--- config.mk ---
export PLATFORM = asap7
export DESIGN_NAME = ad7606_frame_reader
export DESIGN_NICKNAME = d
export VERILOG_FILES = /design/src/rtl/ad7606_frame_reader.sv
export SDC_FILE = /design/constraint.sdc
export NUM_CORES = 1
export LEC_CHECK = 0
export ABC_AREA = 0
export BUFFER_PORTS_ARGS = -buffer_cell BUFx2_ASAP7_75t_R
export CAP_MARGIN = 30
export CORE_MARGIN = 0.5
export CORE_UTILIZATION = 40
export CORNER = BC
export DETAILED_ROUTE_END_ITERATION = 8
export PLACE_DENSITY = 0.7
export SLEW_MARGIN = 10
export SYNTH_ARGS = -nofsm -noshare
export SYNTH_HDL_FRONTEND = slang
export SYNTH_SLANG_ARGS = --single-unit
--- constraint.sdc ---
# times in ps, capacitances in fF
create_clock -name clk -period 330 [get_ports clk]
set_input_delay 0 -clock clk [delete_from_list [all_inputs] [get_ports clk]]
set_output_delay 0 -clock clk [all_outputs]
set_load 5 [all_outputs]
--- src/rtl/ad7606_frame_reader.sv ---
// AD7606-family controller: standby/reset sequencing, conversion start, BUSY handshake and
// serial readout over one or two DOUT lanes, assembled into one parallel frame.
module ad7606_frame_reader #(
    parameter int unsigned CHANNELS     = 8,
    parameter int unsigned BITS         = 16,
    parameter int unsigned DOUT_LINES   = 2,
    parameter int unsigned SCLK_HALF    = 2,
    parameter int unsigned RESET_CYCLES = 4,
    parameter int unsigned CONV_LOW     = 2,
    parameter int unsigned AUTO_PERIOD  = 0,
    parameter int unsigned BUSY_TIMEOUT = 255
) (
    input  logic                     clk,
    input  logic                     n_rst,
    input  logic                     power,
    input  logic                     start,
    input  logic                     busy,
    input  logic                     douta,
    input  logic                     doutb,
    output logic                     conv,
    output logic                     n_cs,
    output logic                     sclk,
    output logic                     reset,
    output logic                     stby,
    output logic [CHANNELS*BITS-1:0] frame,
    output logic                     frame_valid,
    output logic                     err
);

    localparam int unsigned FW        = CHANNELS * BITS;
    localparam int unsigned LW        = FW / DOUT_LINES;
    localparam int unsigned EDGES     = 2 * LW;
    localparam int unsigned HALF_LAST = SCLK_HALF - 1;
    localparam int unsigned AUTO_LAST = AUTO_PERIOD - 1;

    typedef enum logic [2:0] {
        StOff, StReset, StIdle, StConv, StWaitHi, StWaitLo, StRead, StDone
    } state_e;

    state_e          state_q, state_d;
    logic [31:0]     cnt_q, cnt_d;
    logic [31:0]     half_q, half_d;
    logic [31:0]     tog_q, tog_d;
    logic [31:0]     auto_q, auto_d;
    logic            sclk_q, sclk_d;
    logic            err_q, err_d;
    logic [FW-1:0]   sh_q, sh_d;
    logic [FW-1:0]   frame_q, frame_d;
    logic [FW-1:0]   sh_shifted;
    logic            auto_fire;

    // Shift register holds channel 0 in its top word once a readout completes; with two
    // lanes the upper half is fed by douta and the lower half by doutb.
    if (DOUT_LINES == 2) begin : g_two_lanes
        assign sh_shifted = {sh_q[FW-2:LW], douta, sh_q[LW-2:0], doutb};
    end else begin : g_one_lane
        logic unused_doutb;
        assign sh_shifted   = {sh_q[FW-2:0], douta};
        assign unused_doutb = doutb;
    end

    assign auto_fire = (AUTO_PERIOD != 0) && (auto_q == AUTO_LAST);

    always_comb begin
        state_d = state_q;
        cnt_d   = cnt_q;
        half_d  = half_q;
        tog_d   = tog_q;
        sclk_d  = sclk_q;
        sh_d    = sh_q;
        frame_d = frame_q;
        err_d   = 1'b0;

        if (state_q == StOff || state_q == StReset) begin
            auto_d = '0;
        end else if (auto_q != AUTO_LAST) begin
            auto_d = auto_q + 32'd1;
        end else begin
            auto_d = auto_q;
        end

        unique case (state_q)
            StOff: begin
                if (power) begin
                    state_d = StReset;
                    cnt_d   = '0;
                end
            end
            StReset: begin
                if (cnt_q == RESET_CYCLES - 1) begin
                    state_d = StIdle;
                    cnt_d   = '0;
                end else begin
                    cnt_d = cnt_q + 32'd1;
                end
            end
            StIdle: begin
                if (start || auto_fire) begin
                    state_d = StConv;
                    cnt_d   = '0;
                    auto_d  = '0;
                end
            end
            StConv: begin
                if (cnt_q == CONV_LOW - 1) begin
                    state_d = StWaitHi;
                    cnt_d   = '0;
                end else begin
                    cnt_d = cnt_q + 32'd1;
                end
            end
            StWaitHi: begin
                if (busy) begin
                    state_d = StWaitLo;
                    cnt_d   = '0;
                end else if (cnt_q == BUSY_TIMEOUT) begin
                    state_d = StIdle;
                    err_d   = 1'b1;
                end else begin
                    cnt_d = cnt_q + 32'd1;
                end
            end
            StWaitLo: begin
                if (!busy) begin
                    state_d = StRead;
                    half_d  = '0;
                    tog_d   = '0;
                    sclk_d  = 1'b1;
                end else if (cnt_q == BUSY_TIMEOUT) begin
                    state_d = StIdle;
                    err_d   = 1'b1;
                end else begin
                    cnt_d = cnt_q + 32'd1;
                end
            end
            StRead: begin
                // tog_q runs past EDGES twice: once for the n_cs hold, once for the gap to DONE.
                if (tog_q == EDGES + 1) begin
                    state_d = StDone;
                    for (int unsigned k = 0; k < CHANNELS; k++) begin
                        frame_d[k*BITS +: BITS] = sh_q[(CHANNELS-1-k)*BITS +: BITS];
                    end
                end else if (half_q == HALF_LAST) begin
                    half_d = '0;
                    tog_d  = tog_q + 32'd1;
                    if (tog_q < EDGES) begin
                        sclk_d = ~sclk_q;
                        if (!sclk_q) begin
                            sh_d = sh_shifted;
                        end
                    end
                end else begin
                    half_d = half_q + 32'd1;
                end
            end
            StDone: begin
                state_d = StIdle;
            end
        endcase

        if (!power) begin
            state_d = StOff;
            cnt_d   = '0;
            half_d  = '0;
            tog_d   = '0;
            auto_d  = '0;
            sclk_d  = 1'b1;
            err_d   = 1'b0;
        end
    end

    always_ff @(posedge clk) begin
        if (!n_rst) begin
            state_q <= StOff;
            cnt_q   <= '0;
            half_q  <= '0;
            tog_q   <= '0;
            auto_q  <= '0;
            sclk_q  <= 1'b1;
            err_q   <= 1'b0;
            sh_q    <= '0;
            frame_q <= '0;
        end else begin
            state_q <= state_d;
            cnt_q   <= cnt_d;
            half_q  <= half_d;
            tog_q   <= tog_d;
            auto_q  <= auto_d;
            sclk_q  <= sclk_d;
            err_q   <= err_d;
            sh_q    <= sh_d;
            frame_q <= frame_d;
        end
    end

    assign conv        = (state_q != StConv);
    assign n_cs        = !((state_q == StRead) && (tog_q <= EDGES));
    assign sclk        = sclk_q;
    assign reset       = (state_q == StReset);
    assign stby        = (state_q != StOff);
    assign frame       = frame_q;
    assign frame_valid = (state_q == StDone);
    assign err         = err_q;

endmodule

## Yosys cells after proc, flatten, opt, wreduce, memory -nomap -nowiden

Index checks and enable logic that the tools add are counted.

| word-level totals | value |
|---|---|
| register bits | 357 |
| output and inout port bits | 135 |
| input port bits | 7 |

| operators by class | value |
|---|---|
| equality and inequality tests | 22 |
| muxes and demuxes | 31 |
| bitwise gates (word level) | 2 |
| $add $sub $neg | 3 |
| reductions and logical operators | 14 |
| magnitude comparators | 2 |

Operators by type and width:

| kind | number |
|---|---|
| 2-to-1 mux 32 bit | 11 |
| one-hot mux 32 bit (6 select lines) | 1 |
| one-hot mux 32 bit (2 select lines) | 2 |
| adder 32 x 1 -> 32 bit (second input constant) | 3 |
| equality test 32 x 1 -> 1 bit (second input constant) | 2 |
| equality test 32 x 8 -> 1 bit (second input constant) | 2 |
| equality test 32 x 2 -> 1 bit (second input constant) | 1 |
| less-or-equal comparator 32 x 8 -> 1 bit (second input constant) | 1 |
| < comparator 32 x 8 -> 1 bit (second input constant) | 1 |
| one-hot mux 3 bit (8 select lines) | 1 |
| 2-to-1 mux 3 bit | 7 |
| inequality test 2 bit (second input constant) | 8 |
| equality test 3 bit (second input constant) | 4 |
| AND reduction 5 bit | 2 |
| AND reduction 4 bit | 2 |
| 2-to-1 mux 1 bit | 7 |
| equality test 3 x 2 -> 1 bit (second input constant) | 2 |
| AND reduction 3 bit | 2 |
| nonzero test 6 bit | 1 |
| one-hot mux 1 bit (2 select lines) | 2 |
| AND reduction 2 bit | 2 |
| equality test 3 x 1 -> 1 bit (second input constant) | 1 |
| zero test 3 bit | 1 |
| inequality test 3 x 2 -> 1 bit (second input constant) | 1 |
| 6 further kinds | 7 |

## Longest topological paths before layout

Gate-level depths: netlist (run 1).

| logic depth | value |
|---|---|
| depth after elaboration | 5 |
| depth in mapped cells | 10 |

## Worst setup path before layout (run 1)

Ideal clock, no wire load.

| timing | value |
|---|---|
| path kind | register -> register |
| start | register cnt_q[1] |
| end | register cnt_q[31] |
| buffers on the path | 1 |
| setup slack | 28.9 ps |
| cell stages (with the launch flop) | 9 |
| data arrival time | 286.2 ps |
| required time | 315.1 ps |
| clock period less this slack | 301.1 ps |
| path through | DFFHQNx1 > OR4x2 > OR5x2 > OR5x1 > BUFx6f > OR3x2 > OR4x1 > XOR2x2 > AND2x4 |

| between the ends | value |
|---|---|
| cells in the longest elaborated chain, start to end | 4 |
| elaborated cells between the ends (all ways) | 10 |
| classes of those cells | 1 x add/sub; 3 x eq/ne; 6 x mux |

RTL lines:

| element | line | text |
|---|---|---|
| start, declared | 41 | `logic [31:0] cnt_q, cnt_d;` |
| start signal, assigned | 185 | `cnt_q <= cnt_d;` |
| adder 32 x 1 -> 32 bit / equality test 32 x 8 -> 1 bit (equally long branches) | - |  |
| 2-to-1 mux 32 bit | 116, 129 |  |
| 2-to-1 mux 32 bit (on tied branches) | 124, 113 |  |
| one-hot mux 32 bit (6 select lines) * | 82 | `unique case (state_q)` |

Every way passes the cells marked *; elsewhere a longest branch is shown, timed or not. The select of a mux whose other input is x is not followed.
A chain may end at the register's enable or synchronous reset.

## Worst setup path after layout (run 1)

| timing | value |
|---|---|
| start | register half_q[15] |
| end | register sh_q[0] |

| between the ends | value |
|---|---|
| cells in the longest elaborated chain, start to end | 2 |

RTL lines:

| element | line | text |
|---|---|---|
| start, declared | 42 | `logic [31:0] half_q, half_d;` |
| start signal, assigned | 186 | `half_q <= half_d;` |
| equality test 32 x 1 -> 1 bit | 143 | `end else if (half_q == HALF_LAST) begin` |
| AND reduction 5 bit (no line) | - |  |
| end signal, assigned | 181 | `sh_q <= '0;` |
| end signal, assigned | 191 | `sh_q <= sh_d;` |
| end, declared | 47 | `logic [FW-1:0] sh_q, sh_d;` |

No other way between the ends.

==> results.py, run 1 <==
metrics = {
    "outcome": {
        "status": "completed",
    },
    "worst_setup_path": {
        "cp_slowest_cell": "DFFHQNx1",
        "r2r-end": "sh_q[0]$_SDFFE_PN0P_",
        "cp_top_family": "simple AND/OR/NAND/NOR gates",
        "cp_slowest_stage_delay_ps": 52,
        "setup.worst_path.end_class": "register",
        "worstRegToRegCells": 9,
        "worstPathArrival_ps": 377,
        "critPathBufInv": 3,
        "worst_setup_path_start_kind": "register",
        "cp_common_cell": "AND4x1",
        "crit_chain": "AND4x1, AND5x1, AND4x1, INVx1, OR4x2, BUFx3, NAND2x1, OA211x2, BUFx2",
        "path_depth": 9,
        "r2r_slack_ps": 17,
        "crit_type": "register to register",
        "rr_startpoint": "half_q[15]$_SDFFE_PN0P_",
        "required_ps": 394,
        "worst-path-max-fanout": 34,
    },
    "clock_network": {
        "cts_buffers": 20,
        "cts_resized": 0,
        "clock_latency_ps": 72,
        "clockRootBuffer": "BUFx8",
        "cts_setup_buffers": 0,
        "clock_path_buffers": 3,
        "hold_buffers": 27,
        "clk_pin_slew_ps": 16,
        "clock-sinks": 357,
        "cts_tree": "built",
        "cts.htree.levels": 1,
    },
    "sta": {
        "slew_viol_final": 0,
        "fin_tns_setup_ps": 0,
        "layout_min_cycle_time_ps": 313,
        "fmax_mhz": 3200,
        "max_slew_margin_pct": 24.5,
        "hold_viol_final": 0,
        "final-setup-viol-count": 0,
        "period_share_pct": 94.8,
        "worstMarginPinSlew_ps": 242,
        "skew_ps": 8.40,
        "rsz0062_at_grt": "no",
    },
    "yosys": {
        "synth-seq-area-share_pct": 47.2,
        "synth_top_area_cell": "DFFHQNx1",
        "synthArstFlopShare_pct": 0,
        "ys.flop_type": "DFFHQNx1",
        "ys_types": 30,
        "yosysWarnings": 1,
        "yosys_register_bits": 357,
        "syn_avg_cell_area_um2": 0.131,
        "syn-cell-area_um2": 220,
        "synth.area.top_cells": "DFFHQNx1 47%, OA211x2 14%, NAND2x1 6.2%",
        "synth_top_area_share_pct": 47.2,
        "netlist_instances": 1682,
        "syn_nets": 1689,
    },
    "finish": {
        "final_area_um2": 241,
        "area_growth_pct": 9.42,
        "n_antenna_cell": 0,
        "final_cells": 1963,
        "nNetsFinal": 1784,
        "drive_above_1_share_pct": 33.9,
    },
    "global_route": {
        "grt_max_degree": 190,
        "track_usage_pct": 7.76,
        "grt_pass1_wl_um": 6320,
        "grt_pass1_vias": 13385,
        "gr-total-overflow": 0,
    },
    "pwr": {
        "p_seq_share_pct": 54.8,
        "switching_power_mw": 0.649,
        "p_comb_share_pct": 2.1,
        "swShare_pct": 21.8,
        "clockPowerShare_pct": 43.1,
        "internal_power_mw": 2.33,
        "p_leak_nw": 169,
        "power_density_nw_per_um2": 12300,
        "ir_drop_mv": 4.76,
    },
    "hold_path": {
        "min-delay-start": "busy",
        "worstHoldPathCells": 6,
        "min_to": "err$_SDFF_PN0_",
        "min_path_type": "input pin to register",
    },
    "placed_design": {
        "io_buffer_count": 141,
        "dp_hpwl_um": 2520,
        "dp_cells": 1900,
        "post_dp_cell_area_um2": 230,
        "routabilityCongestion": 0.541,
    },
    "floorplanning": {
        "io_pins": 142,
        "dieWidth_um": 24.5,
        "row_count": 86,
        "chipHeight_um": 24.5,
        "core-area_um2": 543,
        "start_util_pct": 40.6,
        "die_area_um2": 599,
    },
    "detailed_routing": {
        "wl_m2_um": 1650,
        "wl_m4_um": 334,
        "dr_total_vias": 14746,
        "drc": 0,
        "antenna_left": 0,
        "wl_m3_um": 1880,
        "viasPerCell": 7.51,
        "drt-initial-drc-count": 483,
        "dr.pass1.iters": 6,
        "routed_wl_um": 3960,
        "post_drt_wl_per_cell_um": 2.02,
    },
    "flow_run": {
        "max-cap-violations": 0,
    },
}
[synth_stat cells, types with 19 or more instances]
master    instances
AND2x2           35
OAI21x1          33
AND3x1           51
OR3x1            57
INVx1           280
DFFHQNx1        357
BUFx2           124
NAND2x1         157
XOR2x2           29
OR4x1            35
OA211x2         269
OR5x1            19
AO21x1          138
[state kept, by name, summed over array words and instances, names as in the netlist]
signal   flops
sclk         1
frame      128
err          1
cnt_q       32
sh_q       128
half_q      32
state_q      3
tog_q       32
[worst max-delay path by stage]
stage | slack (ps) | from | endpoint
floorplan | 29 | cnt_q[1]$_SDFFE_PN0P_ | cnt_q[31]$_SDFFE_PN0P_
global placement | 24 | cnt_q[2]$_SDFFE_PN0P_ | cnt_q[31]$_SDFFE_PN0P_
detailed placement | 23 | cnt_q[2]$_SDFFE_PN0P_ | cnt_q[31]$_SDFFE_PN0P_
CTS | 20 | half_q[15]$_SDFFE_PN0P_ | sh_q[0]$_SDFFE_PN0P_
global route | 8 | half_q[15]$_SDFFE_PN0P_ | sh_q[0]$_SDFFE_PN0P_
finish | 17 | half_q[15]$_SDFFE_PN0P_ | sh_q[0]$_SDFFE_PN0P_
[logic make-up after synthesis]
kind of cell | synth area share, %
xor+xnor | 2.40
simple gates | 17.5
flops | 47.2
compound gates | 23.1
buf+inv | 9.79
[per-layer routing]
layer,GRT usage [%],up-vias,share of wire (%)
M1,-,5912,-
M2,19.4,8054,42
M3,15.5,684,48
M4,1.39,96,8.4
M5,1.39,0,2.2
M6,0,0,0
M7,0,-,0
[worst reg2reg max path: stages, from the launching register on]
cell and delay (ps):
DFFHQNx1 52, AND4x1 27, AND5x1 31, AND4x1 32, INVx1 9, OR4x2 50, BUFx3 43, NAND2x1 28
OA211x2 22, BUFx2 13
[power by group through the flow]
stage	Combinational, mW	Sequential [mW]	Clock (mW)
3_3_place_gp	0.0559	1.69	0
4_1_cts	0.0624	1.64	1.30
6_report	0.0624	1.63	1.28
2_1_floorplan	0.0540	1.69	0
5_1_grt	0.0656	1.63	1.34
3_5_place_dp	0.0560	1.69	0
[cells in the final DEF (no fill, tap or decap), drive strengths merged]
master	count
AND2	36
AND3	51
AND4	17
AND5	13
AO21	138
AO22	1
AO32	3
AOI21	6
AOI211	3
AOI221	3
BUF	227
CKINVDC	3
DFFHQN	357
INV	285
NAND2	157
NOR2	11
NOR3	3
OA21	12
OA211	269
OAI21	33
OR2	16
OR3	58
OR4	36
OR5	20
XNOR2	4
XOR2	29
[per-stage QoR]
| stage | power, mW | util, % | hold slack (ps) | setup WS [ps] |
|---|---|---|---|---|
| after CTS | 3.00 | 44.4 | 1.47 | 19.8 |
| final | 2.98 | 44.4 | 5.35 | 17.3 |
| after global routing | 3.04 | 44.4 | 3.78 | 8.06 |
| after floorplan | 1.74 | - | 10.7 | 28.9 |
| after detailed placement | 1.75 | 42.4 | 23.0 | 23.2 |
| after global placement | 1.75 | 42.4 | 23.3 | 24.4 |
[layout make-up]
class,instances,area (µm²)
timing repair buffer,199,15.8
clock buffer,28,7.70
sequential,357,104
clock inverter,8,1.44
multi-input combinational,919,94.8
inverter,280,12.2
tap,172,5.02
fill,2510,302
No activity file was read; power rests on OpenSTA's default activity.
==> run 2, diff against run 1 <==
--- a/config.mk
+++ b/config.mk
@@ -9,7 +9,9 @@
 export BUFFER_PORTS_ARGS = -buffer_cell BUFx2_ASAP7_75t_R
 export CAP_MARGIN = 30
+export CORE_ASPECT_RATIO = 0.7
 export CORE_MARGIN = 0.5
 export CORE_UTILIZATION = 40
 export CORNER = BC
+export CTS_CLUSTER_DIAMETER = 20
 export DETAILED_ROUTE_END_ITERATION = 8
 export PLACE_DENSITY = 0.7
==> constraint.sdc (replaced) <==
# times in ps, capacitances in fF
create_clock -name clk -period 330 [get_ports clk]
set_input_delay 33 -clock clk [delete_from_list [all_inputs] [get_ports clk]]
set_output_delay 33 -clock clk [all_outputs]
set_load 5 [all_outputs]
==> results.py, run 2 (same netlist as run 1, synthesis figures left out) <==
metrics = {
    "clock_network": {
        "clock_latency_ps": 70,
        "clock-sinks": 357,
        "cts_buffers": 19,
        "cts_tree": "built",
        "clock_path_buffers": 3,
        "cts.htree.levels": 1,
        "clk_pin_slew_ps": 21,
        "clockRootBuffer": "BUFx8",
    },
    "placed_design": {
        "routabilityCongestion": 0.542,
        "io_buffer_count": 141,
        "dp_hpwl_um": 2530,
        "post_dp_cell_area_um2": 230,
    },
    "pwr": {
        "ir_drop_mv": 4.71,
        "p_leak_nw": 169,
        "power_density_nw_per_um2": 12200,
    },
    "floorplanning": {
        "start_util_pct": 40.5,
        "io_pins": 142,
        "dieWidth_um": 29.1,
        "core-area_um2": 544,
        "chipHeight_um": 20.6,
        "die_area_um2": 600,
        "row_count": 72,
    },
    "sta": {
        "skew_ps": 7.65,
        "rsz0062_at_grt": "no",
        "period_share_pct": 95.9,
        "fmax_mhz": 3160,
        "layout_min_cycle_time_ps": 316,
        "fin_tns_setup_ps": 0,
        "worstMarginPinSlew_ps": 333,
        "max_slew_margin_pct": -4.15,
        "slew_viol_final": 38,
        "final-setup-viol-count": 0,
        "hold_viol_final": 0,
    },
    "global_route": {
        "gr-total-overflow": 0,
        "grt_pass1_wl_um": 6330,
        "track_usage_pct": 7.69,
        "grt_pass1_vias": 13173,
        "grt_max_degree": 160,
    },
    "flow_run": {
        "max-cap-violations": 0,
    },
    "detailed_routing": {
        "dr.pass1.iters": 6,
        "wl_m3_um": 1780,
        "wl_m2_um": 1770,
        "antenna_left": 0,
        "dr_total_vias": 14844,
        "drc": 0,
        "drt-initial-drc-count": 551,
        "viasPerCell": 7.59,
        "routed_wl_um": 3960,
        "post_drt_wl_per_cell_um": 2.02,
        "wl_m4_um": 310,
    },
    "worst_setup_path": {
        "cp_slowest_stage_delay_ps": 68,
        "setup.worst_path.end_class": "primary output",
        "worst-path-max-fanout": 19,
        "rr_startpoint": "cnt_q[2]$_SDFFE_PN0P_",
        "crit_type": "register to primary output",
        "cp_slowest_cell": "DFFHQNx1",
        "worstPathArrival_ps": 283,
        "crit_start": "state_q[1]$_SDFFE_PN0P_",
        "critPathBufInv": 3,
        "crit_chain": "INVx1, AND3x1, AND2x4, BUFx12f, OAI21x1, BUFx2",
        "required_ps": 297,
        "worst_setup_path_start_kind": "register",
        "cp_top_family": "flip-flops",
    },
    "finish": {
        "nNetsFinal": 1769,
        "n_antenna_cell": 0,
        "area_growth_pct": 8.90,
        "final_area_um2": 240,
        "drive_above_1_share_pct": 33.5,
        "layout_commonest_cell": "DFFHQNx1",
        "mostFrequentLayoutCells": "354 x DFFHQNx1, 280 x INVx1, 269 x OA211x2, 156 x NAND2x1, 148 x BUFx2",
    },
    "outcome": {
        "violations": "max-slew violations",
        "status": "finished, violations left",
    },
    "hold_path": {
        "min_path_type": "input pin to register",
        "min-delay-start": "busy",
    },
}
run 2: cell count changes in the layout (fill, tap and decap cells not counted), sizes merged:
cell     delta
BUF        -15
CKINVDC     -1
run 2: per-stage QoR:
stage | setup slack [ps] | hold WS, ps | power [mW] | std cells | util [%]
global route | 2.44 | 1.84 | 2.99 | 1956 | 44.1
finish | 13.7 | 1.39 | 2.93 | 1956 | 44.1
floorplan | 28.9 | 37.1 | 1.74 | 1682 | -
detailed placement | 20.5 | 39.5 | 1.75 | 1906 | 42.3
CTS | 3.26 | 1.89 | 2.95 | 1949 | 44.0
global placement | 23.6 | 38.6 | 1.75 | 1906 | 42.3
run 2: area by class of cell:
class	instances	area (µm²)
tap	181	5.28
timing repair buffer	185	15.0
inverter	280	12.2
sequential	357	104
clock buffer	27	7.33
multi-input combinational	919	94.9
fill	2552	304
clock inverter	7	1.15
run 2: timing repair:
item                                    4_1_cts  5_1_grt
endpoints found under the hold margin        20        0
hold buffers                                  7        0
cloned                                        0        1
endpoints found under the setup margin        1        1
resized for setup                            10        1
setup buffers                                 2        6
run 2: worst paths after layout:
kind | depth (start not counted) | endpoint | slack (ps)
min | 3 | err$_SDFF_PN0_ | 1
max reg2reg | 7 | cnt_q[31]$_SDFFE_PN0P_ | 24
min reg2reg | 1 | tog_q[23]$_SDFFE_PN0P_ | 40
max | 6 | n_cs | 14
run 2: worst min-delay path: cells and delay by family:
family          cells  cell delay, ps
buf+inv             2              27
compound gates      1              24
run 2: layer usage:
layer  GRT usage (%)  share of wire, %  vias up
M6                 0                 0        0
M3              14.0                45      749
M4              1.49               7.8      116
M5              1.23               2.4        0
M7                 0                 0        -
M2              21.0                45     8098
M1                 -                 -     5881
run 2: power by group:
group          switching [mW]  leakage [nW]  internal (mW)
Sequential            0.00392          59.0           1.63
Combinational          0.0399           102         0.0176
Clock                   0.595          7.86          0.643
Total                   0.639           169           2.29
